$ cat config.mk
export PLATFORM = ihp-sg13g2
export DESIGN_NAME = pc_sequencer
export DESIGN_NICKNAME = d
export VERILOG_FILES = /design/src/rtl/pc_sequencer.sv
export SDC_FILE = /design/constraint.sdc
export NUM_CORES = 1
export LEC_CHECK = 0
export BUFFER_PORTS_ARGS = -buffer_cell sg13g2_buf_4
export CORE_AREA = 20 20 351 354
export DETAILED_ROUTE_END_ITERATION = 10
export DIE_AREA = 0 0 371 374
export RECOVER_POWER = 100
export SLEW_MARGIN = 10
export SYNTH_ARGS = -nofsm -noshare
export SYNTH_HDL_FRONTEND = slang
export SYNTH_SLANG_ARGS = --single-unit
$ cat constraint.sdc
create_clock -name clk -period 9.4 [get_ports clk]
set_input_delay 0.47 -clock clk [delete_from_list [all_inputs] [get_ports clk]]
set_output_delay 0.47 -clock clk [all_outputs]
set_load 0.005 [all_outputs]
$ cat src/rtl/pc_sequencer.sv
// pc_sequencer: architectural PC register and next-PC selection for the simple
// core. Handles compressed steps, misaligned-target traps, external redirects
// and a circular return-address stack that flags mispredicted returns.
module pc_sequencer #(
  parameter int unsigned     XLEN         = 32,
  parameter logic [XLEN-1:0] RESET_VECTOR = '0,
  parameter int unsigned     RAS_DEPTH    = 4,
  parameter bit              SUPPORT_C    = 1'b1
) (
  input  logic            clk,
  input  logic            rst,
  input  logic            advance,
  input  logic            stall,
  input  logic            redirect,
  input  logic [XLEN-1:0] redirect_pc,
  input  logic [22:0]     cword,
  input  logic            is_compressed,
  input  logic            link_rd,
  input  logic            link_rs1,
  input  logic [XLEN-1:0] imm,
  input  logic [XLEN-1:0] r,
  input  logic [3:0]      ZCNVFlags,
  input  logic [XLEN-1:0] trap_vec,
  output logic [XLEN-1:0] pc,
  output logic            misalign,
  output logic [XLEN-1:0] bad_target,
  output logic [XLEN-1:0] ras_top,
  output logic            ras_empty,
  output logic            ras_mispredict
);

  localparam int unsigned PW = $clog2(RAS_DEPTH);
  localparam int unsigned CW = $clog2(RAS_DEPTH + 1);

  typedef enum logic [3:0] {
    T_LOAD   = 4'd0,
    T_IMM    = 4'd1,
    T_STORE  = 4'd2,
    T_REG    = 4'd3,
    T_LUI    = 4'd4,
    T_AUIPC  = 4'd5,
    T_BRANCH = 4'd6,
    T_JALR   = 4'd7,
    T_JAL    = 4'd8
  } itype_e;

  logic [XLEN-1:0] r_pc;
  logic [XLEN-1:0] r_bad_target;
  logic            r_misalign;
  logic            r_mispredict;
  logic [XLEN-1:0] r_ras [RAS_DEPTH];
  logic [PW-1:0]   r_ptr;     // next free slot; top entry sits at r_ptr-1
  logic [CW-1:0]   r_cnt;

  itype_e          w_type;
  logic [2:0]      w_fun3;
  logic            w_z, w_c, w_n, w_v;
  logic            w_taken;
  logic [XLEN-1:0] w_step;
  logic [XLEN-1:0] w_seq;
  logic [XLEN-1:0] w_target;
  logic            w_jump;
  logic            w_misal;
  logic            w_is_jal;
  logic            w_is_jalr;
  logic            w_push;
  logic            w_pop;
  logic [PW-1:0]   w_top_idx;
  logic            w_empty;
  logic            w_unused;

  assign w_type    = itype_e'(cword[3:0]);
  assign w_fun3    = cword[6:4];
  assign w_z       = ZCNVFlags[3];
  assign w_c       = ZCNVFlags[2];
  assign w_n       = ZCNVFlags[1];
  assign w_v       = ZCNVFlags[0];
  assign w_unused  = ^cword[22:7];
  assign w_is_jal  = (w_type == T_JAL);
  assign w_is_jalr = (w_type == T_JALR);
  assign w_top_idx = r_ptr - PW'(1);
  assign w_empty   = (r_cnt == '0);

  // Branch condition decode from fun3 and the ALU flags
  always_comb begin
    w_taken = 1'b0;
    case (w_fun3)
      3'b000:  w_taken = w_z;
      3'b001:  w_taken = ~w_z;
      3'b100:  w_taken = w_n ^ w_v;
      3'b101:  w_taken = ~(w_n ^ w_v);
      3'b110:  w_taken = w_c;
      3'b111:  w_taken = ~w_c;
      default: w_taken = 1'b0;
    endcase
  end

  // Next-PC target selection, alignment check and RAS operation decode
  always_comb begin
    w_step   = (SUPPORT_C && is_compressed) ? XLEN'(2) : XLEN'(4);
    w_seq    = r_pc + w_step;
    w_jump   = 1'b0;
    w_target = w_seq;
    if (w_is_jal) begin
      w_jump   = 1'b1;
      w_target = r_pc + imm;
    end else if (w_is_jalr) begin
      w_jump   = 1'b1;
      w_target = (r + imm) & ~XLEN'(1);
    end else if ((w_type == T_BRANCH) && w_taken) begin
      w_jump   = 1'b1;
      w_target = r_pc + imm;
    end
    w_misal = w_jump && !SUPPORT_C && w_target[1];
    w_push  = !w_misal && (w_is_jal || w_is_jalr) && link_rd;
    w_pop   = !w_misal && w_is_jalr && link_rs1 && !w_empty;
  end

  // PC, trap capture, pulse outputs and RAS state update
  always_ff @(posedge clk or posedge rst) begin
    if (rst) begin
      r_pc         <= RESET_VECTOR;
      r_bad_target <= '0;
      r_misalign   <= 1'b0;
      r_mispredict <= 1'b0;
      r_ptr        <= '0;
      r_cnt        <= '0;
      for (int unsigned i = 0; i < RAS_DEPTH; i++) begin
        r_ras[i] <= '0;
      end
    end else begin
      r_misalign   <= 1'b0;
      r_mispredict <= 1'b0;
      if (redirect) begin
        r_pc <= redirect_pc & ~XLEN'(1);
      end else if (!stall && advance) begin
        if (w_misal) begin
          r_pc         <= trap_vec;
          r_bad_target <= w_target;
          r_misalign   <= 1'b1;
        end else begin
          r_pc <= w_next_pc();
          if (w_pop) begin
            r_mispredict <= (r_ras[w_top_idx] != w_target);
          end
          // Pop-then-push collapses to overwriting the top in place
          if (w_pop && w_push) begin
            r_ras[w_top_idx] <= w_seq;
          end else if (w_push) begin
            r_ras[r_ptr] <= w_seq;
            r_ptr        <= r_ptr + PW'(1);
            if (r_cnt != CW'(RAS_DEPTH)) begin
              r_cnt <= r_cnt + CW'(1);
            end
          end else if (w_pop) begin
            r_ptr <= w_top_idx;
            r_cnt <= r_cnt - CW'(1);
          end
        end
      end
    end
  end

  function automatic logic [XLEN-1:0] w_next_pc();
    return w_jump ? w_target : w_seq;
  endfunction

  assign pc             = r_pc;
  assign misalign       = r_misalign;
  assign bad_target     = r_bad_target;
  assign ras_empty      = w_empty;
  assign ras_top        = w_empty ? '0 : r_ras[w_top_idx];
  assign ras_mispredict = r_mispredict;

endmodule
======== After elaboration in Yosys (flattened, before gate mapping) ========
Index checks and enable logic that the tools add are counted.
storage, ports and cells
  flip-flop bits (word level) ............. 166
  memories ................................ 0
  RAM bits ................................ 0
  latch bits .............................. 0
  memory bits (read-only) ................. 0
  logic and storage cells ................. 88
  output and inout bits ................... 99
  bits of input ports ..................... 163
cells by class
  div/mod/pow operators ................... 0
  shift operators ......................... 0
  bitwise operators ....................... 8
  multiplexer cells ....................... 31
  add/subtract/negate cells ............... 7
  equal/unequal tests ..................... 11
  order comparisons ....................... 4
  multiply operators ...................... 0
  reductions and logical operators ........ 19
operators by type and width
  cell                                                                   count
  32-bit 2-to-1 mux                                                      11
  128-bit bitwise mux                                                    2
  128-bit 2-to-1 mux                                                     2
  32-bit demux with 2-bit select                                         2
  32-bit adder                                                           2
  32-bit binary-select mux with 2-bit select                             1
  32-bit by 3-bit adder with 32-bit output                               1
  32-bit != test                                                         1
  3-bit equality test, second input constant                             4
  3-bit 2-to-1 mux                                                       4
  4-bit by 3-bit equality test with 1-bit output, second input constant  2
  1-bit logical AND                                                      8
  3-bit greater-or-equal comparator, second input constant               2
  3-bit zero test                                                        2
  3-bit by 1-bit < comparator with 1-bit output, second input constant   2
  1-bit 2-to-1 mux                                                       6
  2-bit inverter with 3-bit output                                       2
  1-bit one-hot mux with 6 select lines                                  1
  2-bit nonzero test                                                     3
  1-bit inverter                                                         5
  5-bit AND reduction                                                    1
  4-bit equality test, second input constant                             1
  2-bit 2-to-1 mux                                                       2
  4-bit AND reduction                                                    1
  other kinds (11)                                                       12

======== Depth between registers and ports, before layout ========
Gate-level depths: netlist (run 1).
  word-level depth ........................ 11
  mapped depth ............................ 23
  mapped depth without buffers ............ 15

======== Worst setup path before layout (run 1) ========
Ideal clock, no wire load.
  path type ............................... input -> register
  from .................................... in imm[0]
  to ...................................... reg r_mispredict, in the netlist ras_mispredict
  setup time .............................. 0.127 ns
  arrival ................................. 2.820 ns
  setup slack ............................. 6.453 ns
  buffers on the path ..................... 7
  stages on the path ...................... 22
  required time ........................... 9.273 ns
  path through ............................ buf_16 a21oi_1 a221oi_1 buf_2 or3_2 buf_8 and4_1 o21ai_1 buf_4 a22oi_1 buf_4 nand3b_1 buf_8 and4_2 o21ai_1 buf_4 mux2_1 a221oi_1 xor2_1 nand4_1 nor4_2 nor4_2
between the ends
  longest elaborated chain between the ends .. 8
  elaborated cells on any way between the ends .. 9
  classes of those cells .................. add/sub: 2; eq/ne: 1; mux: 6
RTL lines
  what                    line      RTL
  start: declaration      20        input logic [XLEN-1:0] imm,
  32-bit adder            106, 112
  32-bit 2-to-1 mux       110       end else if ((w_type == T_BRANCH) && w_taken) begin
  32-bit 2-to-1 mux       107       end else if (w_is_jalr) begin
  32-bit 2-to-1 mux *     104       if (w_is_jal) begin
  32-bit != test *        144       r_mispredict <= (r_ras[w_top_idx] != w_target);
  1-bit 2-to-1 mux *      143       if (w_pop) begin
  1-bit 2-to-1 mux *      136       end else if (!stall && advance) begin
  1-bit 2-to-1 mux *      134       if (redirect) begin
  end signal: assignment  144
  end: declaration        50        logic r_mispredict;
Mark *: on every way between the ends. The rest lies on a longest branch, timed or not.
A chain may end at the register's enable or synchronous reset.

======== Worst setup path in the final report (run 1) ========
  from .................................... reg r_pc[1], in the netlist pc[1]
  to ...................................... reg r_mispredict, in the netlist ras_mispredict
between the ends
  longest elaborated chain between the ends .. 8
  elaborated cells on any way between the ends .. 9
  classes of those cells .................. add/sub: 2; eq/ne: 1; mux: 6
RTL lines
  what                                                                             line           RTL
  start: declaration                                                               47             logic [XLEN-1:0] r_pc;
  start signal: assignment                                                         135            r_pc <= redirect_pc & ~XLEN'(1);
  start signal: assignment                                                         138            r_pc <= trap_vec;
  start signal: assignment                                                         142            r_pc <= w_next_pc();
  32-bit by 3-bit adder with 32-bit output / 32-bit adder (equally long branches)  101, 106, 112
  32-bit 2-to-1 mux                                                                110
  32-bit 2-to-1 mux                                                                107
  32-bit 2-to-1 mux *                                                              104
  32-bit != test *                                                                 144
  1-bit 2-to-1 mux *                                                               143
  1-bit 2-to-1 mux *                                                               136
  1-bit 2-to-1 mux *                                                               134
Marks and branches as above.

==> results of run 1 <==
cells in the final DEF (no fill, tap or decap), types with 11 or more instances in the layout:
master	instances
a21oi_1	154
nand3b_1	11
nand3_1	62
or3_1	19
nor2b_1	18
dfrbpq_1	166
and3_1	20
nor2_1	206
xor2_1	47
mux4_1	32
and4_1	14
nor4_1	22
dlygate4sd2_1	42
mux2_1	72
or2_1	29
nand2_1	168
a221oi_1	45
inv_1	81
xnor2_1	110
and2_1	59
a22oi_1	35
o21ai_1	175
buf_16	49
nand4_1	33
buf_1	185
tielo	33
nand2b_1	32
buf_4	108
nor3_1	50
a21o_1	34
routing by layer:
metal,up-vias,GRT usage (%),share of wire (%)
Metal1,7206,-,-
Metal4,4,0.08904,4.1
Metal2,6549,16.43,51
Metal3,415,11.08,45
Metal5,-,0,0.022
path summary, 6_finish.rpt:
path | start | endpoint | slack (ps)
hold reg to reg | r_ras[60]$_DFFE_PP0P_ | r_ras[60]$_DFFE_PP0P_ | 280
max in group asynchronous | rst | pc[18]$_DFFE_PP0P_ | 7390
setup reg to reg | pc[1]$_DFFE_PP0P_ | ras_mispredict$_DFF_PP0_ | 4680
min in group asynchronous | rst | r_ras[30]$_DFFE_PP0P_ | 520
setup / recovery | pc[1]$_DFFE_PP0P_ | ras_mispredict$_DFF_PP0_ | 4680
hold / removal | r_ras[60]$_DFFE_PP0P_ | r_ras[60]$_DFFE_PP0P_ | 280
cells by family after synthesis:
group                     Yosys count  share of synthesized area, %
other                               1                       0.02678
buffers and inverters             343                         10.71
AOI/OAI and AO/OA                 446                         16.58
muxes                             104                         9.320
DFF                               166                         30.01
and+or+nand+nor                   764                         24.94
xor gates and xnor gates          157                         8.410
registers in the layout, indices dropped and copies added, names as in the netlist:
name / flops
r_ras: 128
pc: 32
r_cnt: 3
r_ptr: 2
ras_mispredict: 1
through the flow:
stage,area (µm²),worst slack [ps],hold WS [ps],cells
final,30580,4682,283.2,2135
after CTS,30820,5298,282.8,2135
after detailed placement,28570,5063,278.1,2080
after floorplan,27330,5899,262.5,2013
after global placement,28570,5080,273.1,2080
after global routing,30580,4225,294.5,2135
worst reg2reg max path: stages (launching register included):
cell and delay [ps]:
dfrbpq_1 260, nor2b_1 170, nor4_1 790, nand4_1 720, nor3_1 380, xnor2_1 440, o21ai_1 170, nand2_1 70
nand4_1 110, or4_1 210, nor4_1 200, nand4_1 260, nor4_1 300, nand4_1 220, nor4_1 200, nor4_2 70
power by group:
part / switching, mW / internal (mW)
clock network: 0.284 / 0.756
logic: 0.347 / 0.302
registers: 0.0374 / 1.05
total: 0.668 / 2.11
final cells by class:
class                           instances  area, µm²
Fill cell                            7386      78180
Multi-Input combinational cell       1471      16020
Sequential cell                       166       8132
Timing Repair Buffer                  335       3520
Clock buffer                           49       2223
Inverter                               75      408.2
Tie cell                               33      239.5
Clock inverter                          6      32.66
==> flow_summary_export.csv, run 1 <==
group,metric,value,unit
outcome,status,"finished, violations left",
outcome,violations,"max-fanout violations",
die,num_tap_cells,0,
grt,grt_first_pass_wirelength,106.8,mm
route,wire_per_inst,34.31,µm
power_and_ir_drop,p_leak,5044,nW
logic_synthesis,synth-seq-cells,166,
timing,drv_fanout,1,
cts,cts_root_buf,"buf_16",
timing,finalSetupViolCount,0,
run,maxCapViolations,0,
power_and_ir_drop,power.total,2.779,mW
cts,cts_setup_buffers,0,
cts,numCtsBuffers,49,
timing,rsz0062_at_grt,"false",
die,die_w,371,µm
setup_path,critPathArrivalTime,4880,ps
final_layout,syn_to_final_growth,12.84,%
final_layout,drive_above_1_share,8.056,%
setup_path,max_stage_delay,790,ps
setup_path,worstPathMaxFanout,8,
logic_synthesis,synth.area.top_cells,"dfrbpq_1 30%, xnor2_1 5.9%, o21ai_1 5.9%, nor2_1 5.5%, a21oi_1 5.2%",
route,postRouteAntennaNets,0,
setup_path,crit_path_cell_trace,"nor2b_1 -> nor4_1 -> nand4_1 -> nor3_1 -> xnor2_1 -> o21ai_1 -> nand2_1 -> nand4_1 -> or4_1 -> nor4_1 -> nand4_1 -> nor4_1 -> nand4_1 -> nor4_1 -> nor4_2",
route,drt-pass1-iter-count,5,
setup_path,crit_type,"register to register",
cts,cts-resized-gates,0,
cts,cts_max_level,5,
setup_path,endpoint_kind,"register",
logic_synthesis,synth_top_area_cell,"dfrbpq_1",
timing,tightestPinTransition,947.1,ps
cts,cts_buffer_depth,3,
route,wl_metal4,2.983,mm
route,metal2_length,37.14,mm
logic_synthesis,synth-seq-area-share,30.01,%
logic_synthesis,ys.flop_type,"dfrbpq_1",
grt,grt_pass1_vias,14260,
route,wl_metal3,33.11,mm
placed_design,numPortBuffers,179,
timing,hold_viol,0,
placed_design,dp_hpwl,60.85,mm
placed_design,gp_congestion,0.5220,
route,wl,73.26,mm
setup_path,crit_required,9560,ps
logic_synthesis,synth_most_common_cell,"nor2_1",
setup_path,ff2ff_path_depth,15,
timing,fin_tns_setup,0,ps
timing,slew_viol_final,0,
die,num_rows,87,
hold_path,min_path_type,"register to register",
final_layout,antenna_cells,0,
route,viasPerCell,6.639,
final_layout,final_core_util,28.12,%
logic_synthesis,ys_warn_count,1,
final_layout,nNetsFinal,2294,
die,die_area,138800,µm²
setup_path,crit_family,"simple AND/OR/NAND/NOR gates",
grt,grt_max_degree,17,
timing,max_clock_freq,0.2120,GHz
route,drt_iter0_drc,778,
timing,period_minus_slack,4718,ps
cts,cts.sinks,166,
power_and_ir_drop,power.ir.vdd_worst,4.028,mV
cts,cts_hold_buf,0,
cts,clk_latency,290,ps
hold_path,whs_path_depth,2,
die,io_pins,262,
cts,clkTransAtPathRegs,20,ps
die,coreArea,108800,µm²
timing,skew,5.836,ps
cts,cts_tree,"built",
grt,antenna_found_initial,0,
logic_synthesis,avgSynthCellArea,13.68,µm²
logic_synthesis,synth_top_cells_by_count,"205 x nor2_1, 177 x buf_1, 175 x o21ai_1, 168 x nand2_1, 166 x dfrbpq_1",
setup_path,start_kind,"register",
logic_synthesis,netlist_area,27100,µm²
route,num_vias,14170,
die,die_y,374,µm
setup_path,path_buf_inv,0,
logic_synthesis,synthCells,1981,
grt,grt_usage,6.761,%
timing,max-slew-margin-rel,62.23,%
setup_path,crit_slowest_cell,"nor4_1",
power_and_ir_drop,p_per_area,90.87,nW/µm²
route,drc_errors,0,
timing,final.period_utilization,50.19,%
logic_synthesis,yosysUniqueCellTypes,40,
setup_path,path_depth,15,
logic_synthesis,synth_top_area_share,30.01,%
grt,grt_overflow,0,
die,initial_core_util,24.92,%
Note: power is estimated with default switching activity, not from simulation.
==> run 2: changes to the inputs <==
--- a/config.mk
+++ b/config.mk
@@ -5,10 +5,11 @@
 export SDC_FILE = /design/constraint.sdc
 export NUM_CORES = 1
 export LEC_CHECK = 0
+export ABC_AREA = 1
 export BUFFER_PORTS_ARGS = -buffer_cell sg13g2_buf_4
-export CORE_AREA = 20 20 351 354
+export CORE_AREA = 20 20 324 327
 export DETAILED_ROUTE_END_ITERATION = 10
-export DIE_AREA = 0 0 371 374
+export DIE_AREA = 0 0 344 347
 export RECOVER_POWER = 100
 export SLEW_MARGIN = 10
 export SYNTH_ARGS = -nofsm -noshare
==> constraint.sdc (replaced) <==
create_clock -name clk -period 4.8 [get_ports clk]
set_input_delay 0.24 -clock clk [delete_from_list [all_inputs] [get_ports clk]]
set_output_delay 0.24 -clock clk [all_outputs]
set_load 0.005 [all_outputs]
==> flow_summary_export.csv, run 2 <==
group,metric,value,unit
final_layout,layout_commonest_cell,"nand2_1",
logic_synthesis,synth-seq-area-share,35.56,%
cts,cts_hold_buf,0,
cts,cts_max_level,5,
power_and_ir_drop,power.ir.vdd_worst,6.726,mV
route,postRouteAntennaNets,0,
final_layout,nNetsFinal,2260,
power_and_ir_drop,p_leak,4167,nW
final_layout,regArea,8132,µm²
die,die_w,344,µm
cts,cts_root_buf,"buf_16",
timing,drv_fanout,1,
timing,max-slew-margin-rel,81.68,%
power_and_ir_drop,p_per_area,195.2,nW/µm²
setup_path,crit_type,"register to register",
timing,rsz0062_at_grt,"false",
route,drt-pass1-iter-count,5,
grt,grt_overflow,0,
route,wire_per_inst,28.72,µm
setup_path,crit_slowest_cell,"dfrbpq_1",
timing,finalSetupViolCount,0,
placed_design,place_inst,2046,
hold_path,min_path_type,"input pin to register",
cts,clkTransAtPathRegs,20,ps
logic_synthesis,ys_warn_count,1,
cts,cts_buffer_depth,3,
logic_synthesis,synthCells,1869,
timing,tightestPinTransition,459.3,ps
outcome,violations,"max-fanout violations",
logic_synthesis,yosysUniqueCellTypes,38,
placed_design,numPortBuffers,179,
timing,final.period_utilization,83.38,%
timing,skew,6.504,ps
route,num_vias,12050,
grt,grt_pass1_vias,12410,
final_layout,multi_input_area,11880,µm²
route,drt_iter0_drc,448,
die,die_y,347,µm
final_layout,fill_cells,6332,
cts,cts_setup_buffers,0,
die,num_rows,80,
logic_synthesis,netlist_area,22870,µm²
final_layout,drive_above_1_share,13.47,%
setup_path,start_kind,"register",
final_layout,final_cell_count_no_fill,2101,
cts,cts_tree,"built",
timing,fin_tns_setup,0,ps
cts,cts.sinks,166,
die,num_tap_cells,0,
route,drc_errors,0,
final_layout,antenna_cells,0,
logic_synthesis,avgSynthCellArea,12.24,µm²
die,initial_core_util,24.89,%
logic_synthesis,synth_top_area_cell,"dfrbpq_1",
die,coreArea,91880,µm²
grt,antenna_found_initial,1,
logic_synthesis,ys.flop_type,"dfrbpq_1",
timing,slew_viol_final,0,
outcome,status,"finished, violations left",
cts,cts-resized-gates,0,
route,viasPerCell,5.737,
setup_path,crit_required,4970,ps
logic_synthesis,synth-seq-cells,166,
die,die_area,119400,µm²
logic_synthesis,synth_top_area_share,35.56,%
timing,max_clock_freq,0.2498,GHz
grt,grt_max_degree,17,
logic_synthesis,synth_top_cells_by_count,"340 x nand2_1, 218 x nor2_1, 200 x inv_1, 166 x dfrbpq_1, 160 x a21oi_1",
setup_path,worstPathMaxFanout,5,
logic_synthesis,synth_most_common_cell,"nand2_1",
setup_path,max_stage_delay,290,ps
placed_design,gp_congestion,0.5149,
final_layout,largest_reg_flops,128,
setup_path,crit_top_cell,"inv_2",
cts,numCtsBuffers,49,
logic_synthesis,synth.area.top_cells,"dfrbpq_1 36%, nand2_1 11%, nor2_1 6.9%, a21oi_1 6.3%, o21ai_1 4.8%",
die,io_pins,262,
timing,period_minus_slack,4002,ps
run,maxCapViolations,0,
grt,grt_first_pass_wirelength,88.59,mm
final_layout,regMostFlops,"r_ras",
timing,hold_viol,0,
placed_design,dp_hpwl,50.65,mm
cts,clk_latency,290,ps
grt,grt_usage,6.459,%
route,wl,60.35,mm
setup_path,endpoint_kind,"register",
setup_path,critPathArrivalTime,4170,ps
final_layout,final_cell_mix,"347 x nand2_1, 223 x nor2_1, 209 x inv_1",
final_layout,syn_to_final_growth,18.73,%
==> run 2: worst max-delay path: cells and delay by family (launching register included) <==
family	cells	cell delay (ps)
AND/OR/NAND/NOR	27	2820
buffers and inverters	9	540
XOR/XNOR	1	200
AO/OA/AOI/OAI	1	60
flip-flops	1	290
==> run 2: path summary, 6_finish.rpt <==
check / startpoint / end / cells after the start / slack, ps
setup reg to reg: pc[1]$_DFFE_PP0P_ / ras_mispredict$_DFF_PP0_ / 38 / 800
max in group asynchronous: rst / pc[3]$_DFFE_PP0P_ / 7 / 3160
hold / removal: redirect_pc[4] / pc[4]$_DFFE_PP0P_ / 3 / 150
setup / recovery: pc[1]$_DFFE_PP0P_ / ras_mispredict$_DFF_PP0_ / 38 / 800
min in group asynchronous: rst / pc[31]$_DFFE_PP0P_ / 2 / 420
hold reg to reg: r_ras[46]$_DFFE_PP0P_ / r_ras[46]$_DFFE_PP0P_ / 2 / 280
==> run 2: final cells by class <==
type,count,area share [%]
Clock buffer,49,8.185
Clock inverter,6,0.1203
Inverter,224,4.711
Multi-Input combinational cell,1330,43.75
Sequential cell,166,29.95
Tie cell,33,0.8820
Timing Repair Buffer,293,12.40
==> run 2: report_power, final <==
| part | total (mW) | switching (mW) | internal, mW |
|---|---|---|---|
| Clock | 2.04 | 0.552 | 1.48 |
| Combinational | 1.08 | 0.660 | 0.422 |
| Sequential | 2.18 | 0.0840 | 2.10 |
| Total | 5.30 | 1.30 | 4.00 |
==> run 2: cell families after synthesis <==
kind of cell    count (synthesis)  share of synthesized area (%)
flops                         166                          35.56
buf+inv                       372                          12.17
simple gates                  897                          32.69
xor+xnor                       68                          4.316
compound gates                365                          15.23
other cells                     1                        0.03174
==> run 2: metal layers <==
metal	track usage (%)	vias to the layer above	routed length (µm)
Metal3	12.23	139	30800
Metal4	0	2	1051
Metal5	0	-	25
Metal2	13.66	5444	28470
Metal1	-	6469	-
==> run 2: through the flow <==
| stage | instance area, µm² | worst slack [ps] | hold WS, ps | util [%] | power, mW |
|---|---|---|---|---|---|
| after CTS | 27280 | 1189 | 121.5 | 29.70 | 5.348 |
| after global routing | 27150 | 410.1 | 124.9 | 29.55 | 5.515 |
| after global placement | 25030 | 1041 | 277.0 | 27.24 | 3.294 |
| final | 27150 | 797.6 | 147.9 | 29.55 | 5.300 |
| after floorplan | 23100 | 1529 | 268.0 | - | 2.900 |
| after detailed placement | 25030 | 1024 | 282.1 | 27.24 | 3.306 |
==> run 3: changes to the inputs <==
==> constraint.sdc (replaced) <==
create_clock -name clk -period 3.7 [get_ports clk]
set_input_delay 0.185 -clock clk [delete_from_list [all_inputs] [get_ports clk]]
set_output_delay 0.185 -clock clk [all_outputs]
set_load 0.005 [all_outputs]
==> flow_summary_export.csv, run 3 (synthesized netlist as in run 2, its figures left out) <==
group,metric,value,unit
final_layout,nNetsFinal,2284,
cts,cts.sinks,166,
timing,tightestPinTransition,451.5,ps
die,initial_core_util,24.89,%
setup_path,ff2ff_path_depth,38,
placed_design,numPortBuffers,179,
route,wl_metal3,30.57,mm
hold_path,min_path_type,"input pin to register",
final_layout,final_cell_mix,"334 x nand2_1, 216 x nor2_1, 206 x inv_1",
route,wl_metal4,1.112,mm
timing,max_clock_freq,0.2935,GHz
placed_design,gp_congestion,0.5140,
route,metal2_length,28.99,mm
cts,cts_tree,"built",
setup_path,worstPathMaxFanout,5,
cts,clkTransAtPathRegs,20,ps
cts,cts_hold_buf,0,
setup_path,crit_required,3880,ps
grt,grt_overflow,0,
die,coreArea,91880,µm²
timing,period_minus_slack,3407,ps
grt,grt_max_degree,17,
power_and_ir_drop,power.ir.vdd_worst,4.004,mV
timing,finalSetupViolCount,0,
timing,fin_tns_setup,0,ps
grt,grt_usage,6.497,%
die,num_rows,80,
cts,clk_latency,300,ps
outcome,status,"finished, violations left",
cts,cts_max_level,5,
grt,antenna_found_initial,1,
setup_path,crit_path_end,"ras_mispredict$_DFF_PP0_",
final_layout,syn_to_final_growth,20.12,%
setup_path,max_stage_delay,240,ps
timing,max-slew-margin-rel,81.99,%
setup_path,crit_path_start,"pc[1]$_DFFE_PP0P_",
power_and_ir_drop,power.total,6.898,mW
grt,grt_use_metal4,0.007004,%
grt,busiest_layer,"Metal2",
timing,final.period_utilization,92.07,%
timing,drv_fanout,1,
grt,grt_pass1_vias,12470,
route,postRouteAntennaNets,0,
route,drc_errors,0,
grt,use_metal3,12.07,%
power_and_ir_drop,p_leak,4152,nW
final_layout,largest_reg_flops,128,
die,die_area,119400,µm²
setup_path,start_kind,"register",
setup_path,r2r_slack,290,ps
die,die_y,347,µm
timing,hold_viol,0,
route,viasPerCell,5.700,
final_layout,layout_commonest_cell,"nand2_1",
setup_path,crit_type,"register to register",
cts,cts_root_buf,"buf_16",
run,maxCapViolations,0,
outcome,violations,"max-fanout violations",
placed_design,dp_hpwl,50.50,mm
timing,skew,16.69,ps
route,num_vias,12120,
setup_path,endpoint_kind,"register",
cts,numCtsBuffers,49,
route,drt-pass1-iter-count,5,
final_layout,regMostFlops,"r_ras",
die,num_tap_cells,0,
setup_path,worstReg2RegStart,"pc[1]$_DFFE_PP0P_",
setup_path,rr_endpoint,"ras_mispredict$_DFF_PP0_",
final_layout,drive_above_1_share,15.86,%
grt,grt_use_metal2,14.03,%
timing,slew_viol_final,0,
timing,hold_ws,90.29,ps
route,drt_iter0_drc,484,
die,io_pins,262,
power_and_ir_drop,p_per_area,251.1,nW/µm²
cts,cts_buffer_depth,3,
setup_path,critPathArrivalTime,3580,ps
grt,grt_first_pass_wirelength,88.94,mm
route,wire_per_inst,28.56,µm
die,die_w,344,µm
setup_path,crit_slowest_cell,"dfrbpq_2",
route,wl,60.72,mm
## run 3: timing repair
| item | in CTS | in global routing |
|---|---|---|
| setup buffers | 0 | 13 |
| endpoints found under the setup margin | 0 | 2 |
| resized for setup | 0 | 18 |
## run 3: worst min-delay path by stage
| stage | to | depth (start not counted) | from | slack, ps |
|---|---|---|---|---|
| after global placement | r_ras[39]$_DFFE_PP0P_ | 2 | r_ras[39]$_DFFE_PP0P_ | 280 |
| after CTS | pc[26]$_DFFE_PP0P_ | 3 | redirect_pc[26] | 50 |
| after detailed placement | r_ras[45]$_DFFE_PP0P_ | 2 | r_ras[45]$_DFFE_PP0P_ | 280 |
| after global routing | pc[5]$_DFFE_PP0P_ | 3 | redirect_pc[5] | 70 |
| after floorplan | r_ras[33]$_DFFE_PP0P_ | 2 | r_ras[33]$_DFFE_PP0P_ | 270 |
| final | pc[18]$_DFFE_PP0P_ | 3 | redirect_pc[18] | 90 |
## run 3: routing by layer
metal,part of all wire (%),vias to the layer above
Metal5,0.082,-
Metal4,1.8,4
Metal3,50,152
Metal2,48,5441
Metal1,-,6521
## run 3: final cells by class
type / count / area [µm²]
Tie cell: 33 / 239.5
Antenna cell: 1 / 5.443
Clock inverter: 6 / 32.66
Sequential cell: 166 / 8138
Multi-Input combinational cell: 1330 / 12020
Inverter: 224 / 1285
Clock buffer: 49 / 2223
Fill cell: 6351 / 64410
Timing Repair Buffer: 317 / 3531
## run 3: worst max-delay path, delay by kind of cell (launching register included)
| kind | cells | cell delay, ps |
|---|---|---|
| DFF | 1 | 240 |
| xor gates and xnor gates | 1 | 130 |
| and+or+nand+nor | 27 | 2290 |
| AOI/OAI and AO/OA | 2 | 160 |
| buffers and inverters | 8 | 450 |
## run 3: power by group
group / internal [mW] / total [mW] / switching [mW]
clock network: 1.92 / 2.64 / 0.715
registers: 2.72 / 2.83 / 0.109
logic: 0.564 / 1.43 / 0.864
## run 3: stage by stage
step | instance area [µm²] | utilization (%) | instances | setup WS [ps]
2_1_floorplan | 23100 | - | 1901 | 484.0
3_3_place_gp | 25110 | 27.33 | 2057 | 162.8
3_5_place_dp | 25110 | 27.33 | 2057 | 113.3
4_1_cts | 27370 | 29.79 | 2112 | 107.7
5_1_grt | 27470 | 29.89 | 2125 | -24.73
6_report | 27470 | 29.90 | 2126 | 293.4
